This design was run with modified .lib files in place of the original ASAP7 PDK's. Gate delays, capacitances and power were changed (see the excerpt below), so these are not the results of the original ASAP7. The PDK's .lef, .gds and wire RC files are unchanged.

**config.mk**
```make
export PLATFORM = asap7
export DESIGN_NAME = hazard_ctrl
export DESIGN_NICKNAME = d
export VERILOG_FILES = /design/src/rtl/hazard_ctrl.sv
export SDC_FILE = /design/constraint.sdc
export NUM_CORES = 1
export LEC_CHECK = 0
export ABC_AREA = 1
export ABC_CLOCK_PERIOD_IN_PS = 438
export BC_NLDM_LIB_FILES = /design/modified/asap7sc7p5t_AO_RVT_FF_nldm_211120.lib /design/modified/asap7sc7p5t_INVBUF_RVT_FF_nldm_220122.lib /design/modified/asap7sc7p5t_OA_RVT_FF_nldm_211120.lib /design/modified/asap7sc7p5t_SIMPLE_RVT_FF_nldm_211120.lib /design/modified/asap7sc7p5t_SEQ_RVT_FF_nldm_220123.lib
export BUFFER_PORTS_ARGS = -buffer_cell BUFx2_ASAP7_75t_R
export CORE_MARGIN = 0.5
export CORE_UTILIZATION = 52
export CORNER = BC
export CTS_CLUSTER_SIZE = 16
export DETAILED_ROUTE_END_ITERATION = 8
export GPL_TIMING_DRIVEN = 0
export PLACE_DENSITY = 0.86
export SYNTH_ARGS = -nofsm -noshare
export SYNTH_HDL_FRONTEND = slang
export SYNTH_SLANG_ARGS = --single-unit
```
**constraint.sdc**
```tcl
# times in ps, capacitances in fF
create_clock -name clk -period 438 [get_ports clk]
set_clock_uncertainty 15 [all_clocks]
set_input_delay 109.5 -clock clk [delete_from_list [all_inputs] [get_ports clk]]
set_output_delay 109.5 -clock clk [all_outputs]
set_load 1 [all_outputs]
```
**src/rtl/hazard_ctrl.sv**
```systemverilog
// rtl/hazard_ctrl.sv - pipeline hazard controller for the 5-stage MIPS core
//
// Ports:
//   clk, reset            rising-edge clock, asynchronous active-high reset
//   D_rs_addr/D_rt_addr   source GPRs of the instruction in D
//   D_Tuse_rs/D_Tuse_rt   cycles until D needs each source (3 = unused)
//   D_dst_addr, D_Tnew    destination GPR and result latency of the D instruction
//   D_md_start/div/use    mult/div unit start, div select, HI/LO access
//   stall                 D instruction held this cycle
//   PC_en, F2D_en         PC and F/D register enables
//   D2E_en, D2E_flush     D/E register enable and bubble insert
//   md_busy               mult/div unit busy
//   stall_cnt             stalled cycles since reset

`timescale 1ns/1ps

module hazard_ctrl #(
   parameter int MULT_CYCLES = 5,
   parameter int DIV_CYCLES  = 10
) (
   input  logic        clk,
   input  logic        reset,
   input  logic [4:0]  D_rs_addr,
   input  logic [4:0]  D_rt_addr,
   input  logic [1:0]  D_Tuse_rs,
   input  logic [1:0]  D_Tuse_rt,
   input  logic [4:0]  D_dst_addr,
   input  logic [1:0]  D_Tnew,
   input  logic        D_md_start,
   input  logic        D_md_div,
   input  logic        D_md_use,
   output logic        stall,
   output logic        PC_en,
   output logic        F2D_en,
   output logic        D2E_en,
   output logic        D2E_flush,
   output logic        md_busy,
   output logic [31:0] stall_cnt
);

   localparam logic [3:0] MULT_LOAD = 4'(MULT_CYCLES);
   localparam logic [3:0] DIV_LOAD  = 4'(DIV_CYCLES);

   // Shadow scoreboard of the instructions in E and M. W always has Tnew 0,
   // so it can never cause a hazard and is not tracked.
   logic [4:0] E_dst;
   logic [1:0] E_Tnew;
   logic [4:0] M_dst;
   logic [1:0] M_Tnew;
   logic [3:0] md_cnt;

   logic rs_hazard;
   logic rt_hazard;
   logic md_hazard;

   // $0 is hardwired to zero, so it is excluded before comparing against the
   // scoreboard; bubbles also carry dst 0 and must not match it.
   always_comb begin
      rs_hazard = 1'b0;
      rt_hazard = 1'b0;
      if (D_rs_addr != 5'd0) begin
         rs_hazard = ((D_rs_addr == E_dst) && (E_Tnew > D_Tuse_rs)) ||
                     ((D_rs_addr == M_dst) && (M_Tnew > D_Tuse_rs));
      end
      if (D_rt_addr != 5'd0) begin
         rt_hazard = ((D_rt_addr == E_dst) && (E_Tnew > D_Tuse_rt)) ||
                     ((D_rt_addr == M_dst) && (M_Tnew > D_Tuse_rt));
      end
   end

   assign md_busy   = (md_cnt != 4'd0);
   assign md_hazard = D_md_use && md_busy;
   assign stall     = rs_hazard || rt_hazard || md_hazard;

   assign PC_en     = ~stall;
   assign F2D_en    = ~stall;
   assign D2E_en    = 1'b1;
   assign D2E_flush = stall;

   always_ff @(posedge clk or posedge reset) begin
      if (reset) begin
         E_dst  <= 5'd0;
         E_Tnew <= 2'd0;
         M_dst  <= 5'd0;
         M_Tnew <= 2'd0;
      end else begin
         M_dst  <= E_dst;
         M_Tnew <= (E_Tnew != 2'd0) ? (E_Tnew - 2'd1) : 2'd0;
         if (stall) begin
            E_dst  <= 5'd0;
            E_Tnew <= 2'd0;
         end else begin
            E_dst  <= D_dst_addr;
            E_Tnew <= D_Tnew;
         end
      end
   end

   // A start only loads when it actually advances into E; a start arriving
   // while busy is stalled by md_hazard, so the count never reloads mid-op.
   // A pipeline stall does not pause the unit.
   always_ff @(posedge clk or posedge reset) begin
      if (reset) begin
         md_cnt <= 4'd0;
      end else if (!stall && D_md_start) begin
         md_cnt <= D_md_div ? DIV_LOAD : MULT_LOAD;
      end else if (md_cnt != 4'd0) begin
         md_cnt <= md_cnt - 4'd1;
      end
   end

   always_ff @(posedge clk or posedge reset) begin
      if (reset) begin
         stall_cnt <= 32'd0;
      end else if (stall) begin
         stall_cnt <= stall_cnt + 32'd1;
      end
   end

endmodule

```
**asap7_excerpts/config.mk**
```make
# Excerpt of asap7/config.mk
# The design's config.mk overrides what is set with ?=.
export DONT_USE_CELLS          = *x1p*_ASAP7* *xp*_ASAP7*
export DONT_USE_CELLS          += SDF* ICG*
export MIN_ROUTING_LAYER       ?= M2
export MIN_CLK_ROUTING_LAYER   ?= M4
export MAX_ROUTING_LAYER       ?= M7
```
**asap7_excerpts/tech.lef**
```lef
# Excerpt of asap7/lef/asap7_tech_1x_201209.lef
LAYER M2
  TYPE ROUTING ;
  DIRECTION HORIZONTAL ;
  WIDTH 0.018 ;
  PITCH 0.045 0.036 ;
END M2
LAYER M3
  TYPE ROUTING ;
  DIRECTION VERTICAL ;
  PITCH 0.036 ;
  WIDTH 0.018 ;
END M3
LAYER M4
  TYPE ROUTING ;
  DIRECTION HORIZONTAL ;
  PITCH 0.048 ;
  WIDTH 0.024 ;
END M4
LAYER M5
  TYPE ROUTING ;
  DIRECTION VERTICAL ;
  PITCH 0.048 ;
  WIDTH 0.024 ;
END M5
LAYER M6
  TYPE ROUTING ;
  DIRECTION HORIZONTAL ;
  PITCH 0.064 ;
  WIDTH 0.032 ;
END M6
LAYER M7
  TYPE ROUTING ;
  DIRECTION VERTICAL ;
  PITCH 0.064 ;
  WIDTH 0.032 ;
  TYPE ROUTING ;
  DIRECTION VERTICAL ;
END M7
# Excerpt of asap7/lef/asap7sc7p5t_28_R_1x_220121a.lef
SITE asap7sc7p5t
  CLASS CORE ;
  SIZE 0.054 BY 0.270 ;
END asap7sc7p5t
```
**asap7_excerpts/setRC.tcl**
```tcl
# Excerpt of asap7/setRC.tcl
# kohm/um and fF/um, for estimates until the routed wires are extracted.
set_layer_rc -layer M2 -resistance 4.62311E-02 -capacitance 1.84542E-01
set_layer_rc -layer M3 -resistance 3.63251E-02 -capacitance 1.53955E-01
set_layer_rc -layer M4 -resistance 2.03083E-02 -capacitance 1.89434E-01
set_layer_rc -layer M5 -resistance 1.93005E-02 -capacitance 1.71593E-01
set_layer_rc -layer M6 -resistance 1.18619E-02 -capacitance 1.76146E-01
set_layer_rc -layer M7 -resistance 1.25311E-02 -capacitance 1.47030E-01
set_wire_rc -signal -resistance 3.23151E-02 -capacitance 1.73323E-01
set_wire_rc -clock -resistance 5.13971E-02 -capacitance 1.44549E-01
```
**asap7_excerpts/modified/cells.lib**
```liberty
/* modified .lib (not the original values) */
/* Excerpt of the modified library that the flow read. It holds, for a selection of cell families,
   the type with the most total area after synthesis. Some cells of the worst setup path after
   layout are included. Delay tables are given for some arcs of that path, cut to the rows and
   columns near its slews and loads. The other tables are samples, cut to their first index points.
   Units and nominal conditions, the same in each file, are given once. Other cells, attributes and
   tables are omitted. */
/* /design/modified/asap7sc7p5t_AO_RVT_FF_nldm_211120.lib (modified) */
library (asap7sc7p5t_AO_RVT_FF_nldm_211120) {
  delay_model : table_lookup;
  capacitive_load_unit (1,ff);
  leakage_power_unit : "1pW";
  time_unit : "1ps";
  voltage_unit : "1V";
  nom_voltage : 0.77;
  lu_table_template (delay_template_7x7_x1) {
    variable_1 : input_net_transition;
    variable_2 : total_output_net_capacitance;
  }
  cell (AO21x1_ASAP7_75t_R) {
    area : 0.08748;
    leakage_power () {
      value : 51.6695;
    }
    pin (Y) {
      direction : output;
      function : "(A1 * A2) + (B)";
      max_capacitance : 46.08;
    }
    pin (A1) {
      direction : input;
      capacitance : 0.551807;
    }
    pin (A2) {
      direction : input;
      capacitance : 0.564414;
    }
    pin (B) {
      direction : input;
      capacitance : 0.564672;
    }
  }
  cell (AOI21x1_ASAP7_75t_R) {
    area : 0.11664;
    pin (Y) {
      direction : output;
      function : "(!A1 * !B) + (!A2 * !B)";
      max_capacitance : 23.04;
      timing () {
        related_pin : "A1";
        timing_sense : negative_unate;
        timing_type : combinational;
        cell_rise (delay_template_7x7_x1) {
          index_1 ("5, 10");
          index_2 ("2.88, 5.76");
          values ( \
            "20.9364, 33.0552", \
            "22.7886, 34.9778" \
          );
        }
      }
    }
    pin (A1) {
      direction : input;
      capacitance : 1.10341;
    }
    pin (A2) {
      direction : input;
      capacitance : 0.969895;
    }
    pin (B) {
      direction : input;
      capacitance : 1.10504;
    }
  }
}
/* /design/modified/asap7sc7p5t_INVBUF_RVT_FF_nldm_220122.lib (modified) */
library (asap7sc7p5t_INVBUF_RVT_FF_nldm_211120) {
  lu_table_template (delay_template_7x7_x1) {
    variable_1 : input_net_transition;
    variable_2 : total_output_net_capacitance;
  }
  cell (BUFx2_ASAP7_75t_R) {
    area : 0.0729;
    leakage_power () {
      value : 70.4527;
    }
    pin (Y) {
      direction : output;
      function : "A";
      max_capacitance : 92.16;
    }
    pin (A) {
      direction : input;
      capacitance : 0.530879;
    }
  }
  cell (BUFx3_ASAP7_75t_R) {
    area : 0.08748;
    pin (Y) {
      direction : output;
      function : "A";
      max_capacitance : 92.16;
      timing () {
        related_pin : "A";
        timing_sense : positive_unate;
        timing_type : combinational;
        cell_fall (delay_template_7x7_x1) {
          index_1 ("40, 80, 160");
          index_2 ("1.44, 2.88, 5.76");
          values ( \
            "33.4728, 36.1819, 40.6046", \
            "43.5518, 46.4857, 51.1602", \
            "57.3525, 60.5985, 65.7489" \
          );
        }
      }
    }
    pin (A) {
      direction : input;
      capacitance : 0.638032;
    }
  }
  cell (INVx1_ASAP7_75t_R) {
    area : 0.04374;
    leakage_power () {
      value : 25.7668;
    }
    pin (Y) {
      direction : output;
      function : "!A";
      max_capacitance : 46.08;
      timing () {
        related_pin : "A";
        timing_sense : negative_unate;
        timing_type : combinational;
        cell_rise (delay_template_7x7_x1) {
          index_1 ("5, 10");
          index_2 ("0.72, 1.44");
          values ( \
            "7.00136, 9.66353", \
            "8.99378, 11.9305" \
          );
        }
      }
    }
    pin (A) {
      direction : input;
      capacitance : 0.663205;
    }
  }
}
/* /design/modified/asap7sc7p5t_OA_RVT_FF_nldm_211120.lib (modified) */
library (asap7sc7p5t_OA_RVT_FF_nldm_211120) {
  lu_table_template (delay_template_7x7_x1) {
    variable_1 : input_net_transition;
    variable_2 : total_output_net_capacitance;
  }
  cell (OAI21x1_ASAP7_75t_R) {
    area : 0.11664;
    leakage_power () {
      value : 90.6589;
    }
    pin (Y) {
      direction : output;
      function : "(!A1 * !A2) + (!B)";
      max_capacitance : 46.08;
      timing () {
        related_pin : "A1";
        timing_sense : negative_unate;
        timing_type : combinational;
        cell_rise (delay_template_7x7_x1) {
          index_1 ("5, 10, 20");
          index_2 ("0.72, 1.44");
          values ( \
            "13.4947, 16.8859", \
            "16.1593, 19.4973", \
            "20.6062, 24.7349" \
          );
        }
      }
    }
    pin (A1) {
      direction : input;
      capacitance : 1.27639;
    }
    pin (A2) {
      direction : input;
      capacitance : 1.11129;
    }
    pin (B) {
      direction : input;
      capacitance : 1.42026;
    }
  }
}
/* /design/modified/asap7sc7p5t_SIMPLE_RVT_FF_nldm_211120.lib (modified) */
library (asap7sc7p5t_SIMPLE_RVT_FF_nldm_250407) {
  lu_table_template (delay_template_7x7) {
    variable_1 : input_net_transition;
    variable_2 : total_output_net_capacitance;
  }
  power_lut_template (power_template_7x7) {
    variable_1 : input_transition_time;
    variable_2 : total_output_net_capacitance;
  }
  cell (AND2x2_ASAP7_75t_R) {
    area : 0.08748;
    cell_leakage_power : 55.7476;
    leakage_power () {
      value : 55.7476;
    }
    pin (Y) {
      direction : output;
      function : "(A * B)";
      max_capacitance : 92.16;
      timing () {
        related_pin : "A";
        timing_sense : positive_unate;
        timing_type : combinational;
        cell_fall (delay_template_7x7) {
          index_1 ("40, 80");
          index_2 ("1.44, 2.88");
          values ( \
            "35.1142, 38.414", \
            "45.556, 49.1312" \
          );
        }
      }
    }
    pin (A) {
      direction : input;
      capacitance : 0.429801;
    }
    pin (B) {
      direction : input;
      capacitance : 0.438528;
    }
  }
  cell (NAND2x1_ASAP7_75t_R) {
    area : 0.08748;
    cell_leakage_power : 68.6414;
    leakage_power () {
      value : 68.6414;
    }
    pin (Y) {
      direction : output;
      function : "(!A) + (!B)";
      max_capacitance : 46.08;
      timing () {
        related_pin : "B";
        timing_sense : negative_unate;
        timing_type : combinational;
        cell_fall (delay_template_7x7) {
          index_1 ("5, 10, 20");
          index_2 ("0.72, 1.44");
          values ( \
            "9.24491, 12.0295", \
            "11.3106, 14.6453", \
            "13.6982, 18.1248" \
          );
        }
      }
    }
    pin (A) {
      direction : input;
      capacitance : 1.07898;
    }
    pin (B) {
      direction : input;
      capacitance : 1.08055;
    }
  }
  cell (NOR2x1_ASAP7_75t_R) {
    area : 0.08748;
    cell_leakage_power : 47.7078;
    leakage_power () {
      value : 47.7078;
    }
    pin (Y) {
      direction : output;
      function : "(!A * !B)";
      max_capacitance : 46.08;
      timing () {
        related_pin : "B";
        timing_sense : negative_unate;
        timing_type : combinational;
        cell_rise (delay_template_7x7) {
          index_1 ("10, 20, 40");
          index_2 ("0.72, 1.44");
          values ( \
            "10.4381, 13.3907", \
            "12.9486, 16.9016", \
            "16.3121, 21.4502" \
          );
        }
      }
      internal_power () {
        related_pin : "B";
        rise_power (power_template_7x7) {
          index_1 ("5, 10");
          index_2 ("0.72, 1.44");
          values ( \
            "0.559466, 0.572395", \
            "0.545091, 0.555813" \
          );
        }
      }
    }
    pin (A) {
      direction : input;
      capacitance : 1.03497;
    }
    pin (B) {
      direction : input;
      capacitance : 1.04898;
    }
  }
  cell (OR2x2_ASAP7_75t_R) {
    area : 0.08748;
    pin (Y) {
      direction : output;
      function : "(A) + (B)";
      max_capacitance : 92.16;
      timing () {
        related_pin : "A";
        timing_sense : positive_unate;
        timing_type : combinational;
        cell_fall (delay_template_7x7) {
          index_1 ("10, 20");
          index_2 ("1.44, 2.88");
          values ( \
            "19.4086, 22.0847", \
            "21.8447, 24.5218" \
          );
        }
      }
    }
    pin (A) {
      direction : input;
      capacitance : 0.556895;
    }
    pin (B) {
      direction : input;
      capacitance : 0.554881;
    }
  }
  cell (OR4x1_ASAP7_75t_R) {
    area : 0.10206;
    cell_leakage_power : 53.9492;
    leakage_power () {
      value : 53.9492;
    }
    pin (Y) {
      direction : output;
      function : "(A) + (B) + (C) + (D)";
      max_capacitance : 46.08;
    }
    pin (A) {
      direction : input;
      capacitance : 0.637222;
    }
    pin (B) {
      direction : input;
      capacitance : 0.595236;
    }
    pin (C) {
      direction : input;
      capacitance : 0.593964;
    }
    pin (D) {
      direction : input;
      capacitance : 0.61153;
    }
  }
  cell (TIEHIx1_ASAP7_75t_R) {
    area : 0.04374;
    cell_leakage_power : 0.56215;
    leakage_power () {
      value : 0.56215;
    }
    pin (H) {
      direction : output;
      function : "1";
    }
  }
  cell (XOR2x2_ASAP7_75t_R) {
    area : 0.16038;
    cell_leakage_power : 121.444;
    leakage_power () {
      value : 121.444;
    }
    pin (Y) {
      direction : output;
      function : "(A * !B) + (!A * B)";
      max_capacitance : 92.16;
      timing () {
        related_pin : "A";
        timing_sense : non_unate;
        timing_type : combinational;
        cell_rise (delay_template_7x7) {
          index_1 ("5, 10, 20");
          index_2 ("1.44, 2.88, 5.76");
          values ( \
            "24.4097, 27.1416, 31.7921", \
            "25.9603, 28.6965, 33.346", \
            "28.6569, 31.3954, 36.0479" \
          );
        }
      }
      internal_power () {
        related_pin : "B";
        rise_power (power_template_7x7) {
          index_1 ("5, 10");
          index_2 ("1.44, 2.88");
          values ( \
            "1.57524, 1.59169", \
            "1.56032, 1.5801" \
          );
        }
      }
    }
    pin (A) {
      direction : input;
      capacitance : 0.806619;
    }
    pin (B) {
      direction : input;
      capacitance : 0.876209;
    }
  }
}
/* /design/modified/asap7sc7p5t_SEQ_RVT_FF_nldm_220123.lib (modified) */
library (asap7sc7p5t_SEQ_RVT_FF_nldm_220123) {
  lu_table_template (delay_template_7x7) {
    variable_1 : input_net_transition;
    variable_2 : total_output_net_capacitance;
  }
  power_lut_template (passive_power_template_7x1) {
    variable_1 : input_transition_time;
  }
  cell (DFFASRHQNx1_ASAP7_75t_R) {
    area : 0.37908;
    leakage_power () {
      value : 120.123;
    }
    pin (QN) {
      direction : output;
      function : "IQN";
      max_capacitance : 46.08;
      timing () {
        related_pin : "CLK";
        timing_sense : non_unate;
        timing_type : rising_edge;
        cell_fall (delay_template_7x7) {
          index_1 ("20, 40, 80");
          index_2 ("1.44, 2.88, 5.76, 11.52");
          values ( \
            "51.9377, 59.275, 70.4468, 88.4645", \
            "56.748, 64.0746, 75.2555, 93.2842", \
            "63.1375, 70.4683, 81.644, 99.692" \
          );
        }
      }
    }
    pin (CLK) {
      direction : input;
      capacitance : 0.432711;
      internal_power () {
        when : "(!D * !RESETN * !SETN * !QN)";
        rise_power (passive_power_template_7x1) {
          index_1 ("5, 10, 20");
          values ( \
            "0.34788, 0.342846, 0.337971" \
          );
        }
      }
    }
    pin (D) {
      direction : input;
      capacitance : 0.536149;
    }
    pin (RESETN) {
      direction : input;
      capacitance : 0.690502;
    }
    pin (SETN) {
      direction : input;
      capacitance : 1.00144;
    }
    ff (IQN,IQNN) {
      clear : "!SETN";
      clocked_on : "CLK";
      next_state : "!D";
      preset : "!RESETN";
    }
  }
}
```
(results with the modified .lib)
Yosys cells after proc, flatten, opt, wreduce, memory -nomap -nowiden
Cells that the tools add are included.
{ "word_totals": {"elab_cells": 42, "ram_bits": 0, "in_bits": 26, "rom_bits": 0, "latch_bits": 0, "out_inout_bits": 38, "n_memories": 0, "regBits": 50} }
{ "op_classes": {"n_shift": 0, "reduce_logical": 16, "n_eq_ne": 4, "bitwise": 1, "n_lt_le_gt_ge": 4, "div": 0, "n_mul": 0, "muxes": 8, "addsub": 3} }
{ "ops": {"columns": ["cell", "count"], "rows": [
  ["32-bit by 1-bit adder with 32-bit output (second input constant)", 1],
  ["5-bit equality test", 4],
  ["4-bit 2-to-1 mux", 3],
  ["5-bit nonzero test", 2],
  ["2-bit greater-than comparator", 4],
  ["1-bit logical AND", 6],
  ["5-bit 2-to-1 mux", 1],
  ["1-bit logical OR", 4],
  ["2-bit 2-to-1 mux", 2],
  ["2-bit nonzero test", 2],
  ["4-bit nonzero test", 1],
  ["4-bit by 1-bit subtractor with 4-bit output (second input constant)", 1],
  ["1-bit 2-to-1 mux", 2],
  ["2-bit by 1-bit subtractor with 2-bit output (second input constant)", 1],
  ["1-bit zero test", 1],
  ["1-bit inverter", 1]
]} }

Longest topological paths before layout
{ "depth": {"depth_word": 9, "mapped_depth": 10, "ltp_nobuf": 8} }

Least setup slack after synthesis
OpenSTA, ideal clock, no wires.
{ "synth_path": {"path_type": "input-to-output", "start": "input port D_rt_addr[4]", "end": "output port stall", "required_time_ps": 313.5, "path_slack_ps": -19.9, "arrival_ps": 333.4, "cell_stages": 8, "n_path_buf": 2, "cell_sequence": "XNOR2x2 OR3x1 OR3x1 AOI21x1 NOR3x2 BUFx3 INVx1 BUFx2"} }
{ "synth_via": {"elab_chain_cells": 6, "elab_cells_between_ends": 9, "cone_classes": "eq/ne: 2; mux: 1; reduce/logical: 6"} }
{ "synth_lines": {"columns": ["item", "line", "text"], "rows": [
  ["start, declared", "24", "input logic [4:0] D_rt_addr,"],
  ["5-bit equality test, on equally long branches", "66, 67", null],
  ["1-bit logical AND, on equally long branches", "66, 67", null],
  ["1-bit logical OR", "66", "rt_hazard = ((D_rt_addr == E_dst) && (E_Tnew > D_Tuse_rt)) ||"],
  ["1-bit 2-to-1 mux *", "65", "if (D_rt_addr != 5'd0) begin"],
  ["1-bit logical OR * (2 in a row)", "73", "assign stall = rs_hazard || rt_hazard || md_hazard;"],
  ["end, declared", "32", "output logic stall,"]
]} }
Every way passes the cells marked *; elsewhere a longest branch is shown, timed or not.

Worst setup path after layout
{ "layout_path": {"start": "register E_Tnew[1]", "end": "output port PC_en"} }
{ "layout_via": {"elab_chain_cells": 7, "elab_cells_between_ends": 11, "cone_classes": "order compare: 2; mux: 2; bitwise: 1; reduce/logical: 6"} }
{ "layout_lines": {"columns": ["item", "line", "text"], "rows": [
  ["start, declared", "47", "logic [1:0] E_Tnew;"],
  ["start signal, assigned", "94", "E_Tnew <= D_Tnew;"],
  ["2-bit greater-than comparator, on equally long branches", "62, 66", null],
  ["1-bit logical AND, on equally long branches", "62, 66", null],
  ["1-bit logical OR, on equally long branches", "62, 66", null],
  ["1-bit 2-to-1 mux, on equally long branches", "61, 65", null],
  ["1-bit logical OR * (2 in a row)", "73", null],
  ["1-bit inverter *", "75", "assign PC_en = ~stall;"],
  ["end, declared", "33", "output logic PC_en,"]
]} }
Marked as above.

Cells and area after synthesis, for the excerpt's cell types
{ "synth_cells_by_type": {"columns": ["cell_type", "count", "area_um2"], "rows": [
  ["DFFASRHQNx1", 50, 18.954],
  ["XOR2x2", 38, 6.094],
  ["NOR2x1", 42, 3.674],
  ["OR4x1", 24, 2.449],
  ["INVx1", 52, 2.274],
  ["NAND2x1", 23, 2.012],
  ["OAI21x1", 11, 1.283],
  ["AO21x1", 11, 0.962],
  ["AOI21x1", 7, 0.816],
  ["AND2x2", 7, 0.612],
  ["OR2x2", 6, 0.525],
  ["BUFx2", 6, 0.437],
  ["BUFx3", 5, 0.437],
  ["TIEHIx1", 1, 0.044],
  ["types not in the excerpt (8)", 47, 6.299],
  ["all cells", 330, 46.875]
]} }

Slew, load and delay along the final worst setup path
Extracted parasitics: loads include the wires, and delays are computed at the effective capacitance, not at the whole load.
{ "layout_launch": {"path_type": "reg-to-output", "launch_clk_at_ps": 63.1} }
{ "layout_arcs": {"columns": ["cell_type", "arc", "edges", "input_wire_delay_ps", "input_transition_ps", "fanout", "load_cap_fF", "cell_delay_ps", "out_arrival_ps"], "rows": [
  ["DFFASRHQNx1", "CLK to QN", "rise to fall", 0.0, 42.2, 6, 4.73, 71.4, 134.5],
  ["AND2x2", "A to Y", "fall to fall", 0.5, 44.0, 1, 1.47, 36.2, 171.1],
  ["NOR2x1", "B to Y", "fall to rise", 0.2, 11.9, 1, 1.20, 13.0, 184.3],
  ["NAND2x1", "B to Y", "rise to fall", 0.1, 16.6, 1, 0.71, 12.8, 197.2],
  ["OR2x2", "A to Y", "fall to fall", 0.1, 15.6, 1, 1.27, 20.4, 217.7],
  ["AOI21x1", "A1 to Y", "fall to rise", 0.2, 8.3, 2, 3.40, 24.2, 242.0],
  ["NOR3x2", "C to Y", "rise to fall", 0.5, 43.4, 5, 6.20, 37.5, 280.0],
  ["BUFx3", "A to Y", "fall to fall", 2.3, 44.5, 1, 1.40, 34.5, 316.8],
  ["BUFx6f", "A to Y", "fall to fall", 0.2, 11.2, 1, 1.28, 20.0, 337.0]
]} }
{ "layout_capture": {"arrival_ps": 337.1, "required_time_ps": 313.5, "path_slack_ps": -23.6} }

(results with the modified .lib)
==> key figures <==
Run status
  – Status: finished, violations left
  – Failing checks: setup timing

Setup path
  – Worst Path Arrival: 337 ps
  – Biggest cell delay along the critical path: 71 ps
  – Worst R2R Setup Slack: 59 ps
  – Startpoint Class: register
  – Worst endpoint required time: 314 ps
  – FF-to-FF Start: E_Tnew[1]$_DFF_PP0_
  – Slowest CP cell: DFFASRHQNx1
  – Kind of critical path: reg2out
  – Max Fanout on Critical Path: 6
  – Buf/Inv on CP: 2
  – Worst-path cell chain: AND2x2 > NOR2x1 > NAND2x1 > OR2x2 > AOI21x1 > NOR3x2 > BUFx3 > BUFx6f
  – Setup crit end kind: primary output
  – Crit path depth: 8
  – Worst reg2reg path endpoint: stall_cnt[23]$_DFFE_PP0P_
  – R2R depth: 10
  – Delay-heaviest family, CP: simple AND/OR/NAND/NOR gates

Drt
  – Total wire length: 810 um
  – WL per Instance: 1.54 um
  – Final antenna-violating net count: 0
  – WL M2: 281 um
  – Initial DRT Pass Iterations: 2
  – Number of DRC markers in iteration 0: 26
  – Vias per cell: 6.05
  – Wire length on M3: 437 um
  – DRC: 0
  – Routed via count: 3188
  – M4 WL post-DR: 73 um

Logic synthesis
  – Seq/Total Area, Yosys: 40.4%
  – Flops & latches, synth: 50
  – Share of the synthesized area in the top cell type: 40.4%
  – Synth Warn #: 1
  – Adder-Cell Fraction of Synth Area: 0%
  – Yosys cell types: 22
  – Count leader, synth: INVx1
  – Compound-Gate Fraction of Synth Area: 6.53%
  – Cell taking the most area after synthesis: DFFASRHQNx1
  – Syn_area_per_cell: 0.142 um2
  – Gate Count Post-Synth: 330
  – Synth cell count leaders: 52 x INVx1, 50 x DFFASRHQNx1, 42 x NOR2x1
  – XOR/XNOR Fraction of Synth Area: 17.8%
  – Top cells by area, synth: DFFASRHQNx1 40%, XOR2x2 13%, NOR2x1 7.8%
  – Top FF cell, synth: DFFASRHQNx1
  – Dominant combinational cell family by area after synthesis: simple AND/OR/NAND/NOR gates
  – Async S/R FF share, synth: 100%
  – Mapped Area: 46.9 um2
  – Post-synthesis simple-gate area fraction: 28.1%

Timing
  – Worst Max-Slew Pin Slew: 78.2 ps
  – Unrepaired setup endpoints after global routing: true
  – Final worst-path cycle share: 105%
  – Worst rel slew slack: 75.6%
  – Fin worst setup slack: -23.6 ps
  – Max Freq: 2170 MHz
  – Final Hold Violating Endpoints: 0
  – Max Slew Vio Count: 0
  – Final setup violation count: 4
  – Tmin final: 462 ps

Global route
  – Total GRT Usage: 9.34%
  – Pin count of the biggest net entering global routing: 33
  – Grt total ovfl: 0
  – Vias in the first global route: 3070
  – First-pass GRT wire length: 1.35 mm

Run
  – Maxcap violations: 0

Cells and area
  – Synth-to-Final Area Change: 22.1%
  – Layout filler cell count: 491
  – Nets: 483
  – Final Util: 64.1%
  – Storage element area: 19.0 um2
  – Inserted Diodes: 0
  – Area of the multi-input gates: 24.6 um2
  – Fraction of layout cells with a size suffix above 1: 36.1%

Clocking
  – Post-CTS Hold Buffers: 0
  – TritonCTS clock tree: built
  – CTS H-tree lvls: 2
  – Clk pin slew, worst setup/hold paths: 44 ps
  – Sink Count: 50
  – Clk Latency, worst-skew pair: 65 ps
  – Clk root buf: BUFx2
  – Cts bufs inserted: 5
  – Maximum clock insertion buffer count: 2

Die
  – IO Count: 64
  – Die ar.: 110 um2
  – Die width: 10.5 um
  – Initial Util: 52.5%
  – Core Footprint: 89.3 um2
  – Row count: 35
  – Die Ht: 10.5 um

Power and ir drop
  – Switching Share: 37.2%
  – Max VDD drop: 3.06 mV
  – P_leak: 24.0 nW
  – Int Pwr: 0.358 mW
  – Power share of the clock group: 10.8%
  – NetSw: 0.213 mW
  – Sequential share of power: 39.5%
  – Power Density: 9980 nW/um2
  – Combinational power share: 49.7%

Hold path
  – Worst Hold Launch: E_dst[1]$_DFF_PP0_
  – WHS Path Cells: 1
  – HP Class: reg2reg
  – Hold Path Sink: M_dst[1]$_DFF_PP0_

Place
  – Port bufs: 62
  – Global placement routability congestion: 0.512
  – Detailed placement HPWL: 643 um
  – Pre-CTS setup slack: -64.7 ps
layout make-up:
class | instances | share of cell area, %
multi-input cells | 215 | 43.0
flip-flops and latches | 50 | 33.1
repair buffers | 72 | 10.0
inverters | 52 | 4.05
tie cells | 51 | 3.90
well taps | 70 | 3.57
plain buffers | 10 | 1.53
clock buffers | 5 | 0.637
clock inverters | 2 | 0.204
worst register-to-register path, stage delays in order (launching register included):
cell,delay (ps)
DFFASRHQNx1,71
AND2x2,37
NOR2x1,13
NAND2x1,13
OR2x2,20
AOI21x1,24
NOR3x2,38
BUFx3,42
BUFx3,45
NOR3x1,19
XOR2x2,28
worst max path at each step:
stage,to,startpoint,slack (ps)
detailed placement,PC_en,D_Tuse_rs[1],-65
floorplan,stall,D_rt_addr[4],-4
CTS,stall,E_Tnew[1]$_DFF_PP0_,-38
finish,PC_en,E_Tnew[1]$_DFF_PP0_,-24
global route,PC_en,E_Tnew[1]$_DFF_PP0_,-38
global placement,PC_en,D_rt_addr[1],-61
metal layers:
metal	part of all wire, %	global-route usage [%]	up-vias
M6	0	0	0
M5	2.2	1.91	0
M3	54	20.8	175
M2	35	20.1	1744
M7	0	0	-
M4	9.0	2.35	33
M1	-	-	1236
sequential cells by signal, summed over array words and instances (netlist names):
signal and cells:
E_dst 5, stall_cnt 32, M_Tnew 2, E_Tnew 2, md_cnt 4, M_dst 5
placed cells by master, fill, tap and decap left out, types with 5 or more instances in the layout:
cell / netlist / final
BUFx3: 5 / 16
XNOR2x2: 14 / 14
AND3x1: 6 / 6
OR5x1: 5 / 5
NAND2x1: 23 / 23
OR4x1: 24 / 24
AO21x1: 11 / 11
TIEHIx1: 1 / 51
DFFASRHQNx1: 50 / 50
NAND2x2: 8 / 8
XOR2x2: 38 / 38
BUFx2: 6 / 68
AND2x2: 7 / 7
OAI21x1: 11 / 11
AOI21x1: 7 / 7
OR3x1: 8 / 8
NOR2x1: 42 / 42
OR2x2: 6 / 6
INVx1: 52 / 50
power by group through the flow:
stage                     logic (mW)  clock network, mW  registers, mW
after global routing           0.297             0.0665          0.229
after floorplan                0.231                  0          0.224
after global placement         0.274                  0          0.228
final                          0.284             0.0616          0.225
after CTS                      0.284             0.0626          0.226
after detailed placement       0.279                  0          0.229
metrics by stage:
stage	hold slack, ps	instances	setup TNS (ps)	total power, mW	instance area [um2]
floorplan	31.6	380	-5.76	0.455	49.2
global placement	33.0	512	-203	0.502	55.7
detailed placement	33.3	513	-216	0.508	56.1
CTS	32.5	525	-116	0.573	57.0
global route	34.1	527	-112	0.593	57.2
finish	31.9	527	-56.1	0.571	57.2
kinds of logic (layout without fill, tap and decap cells):
logic type	count (synthesis)	in the layout
buf+inv	64	141
compound gates	29	29
flops	50	50
other cells	1	51
xor+xnor	52	52
simple gates	134	134
repair_timing:
| item | 4_1_cts | 5_1_grt |
|---|---|---|
| pin swaps | 7 | 4 |
| setup buffers | 6 | 3 |
| endpoints found under the hold margin | 0 | 0 |
| resized for setup | 1 | 4 |
| setup endpoints to repair | 4 | 4 |
Power figures use the tool's default switching activity.
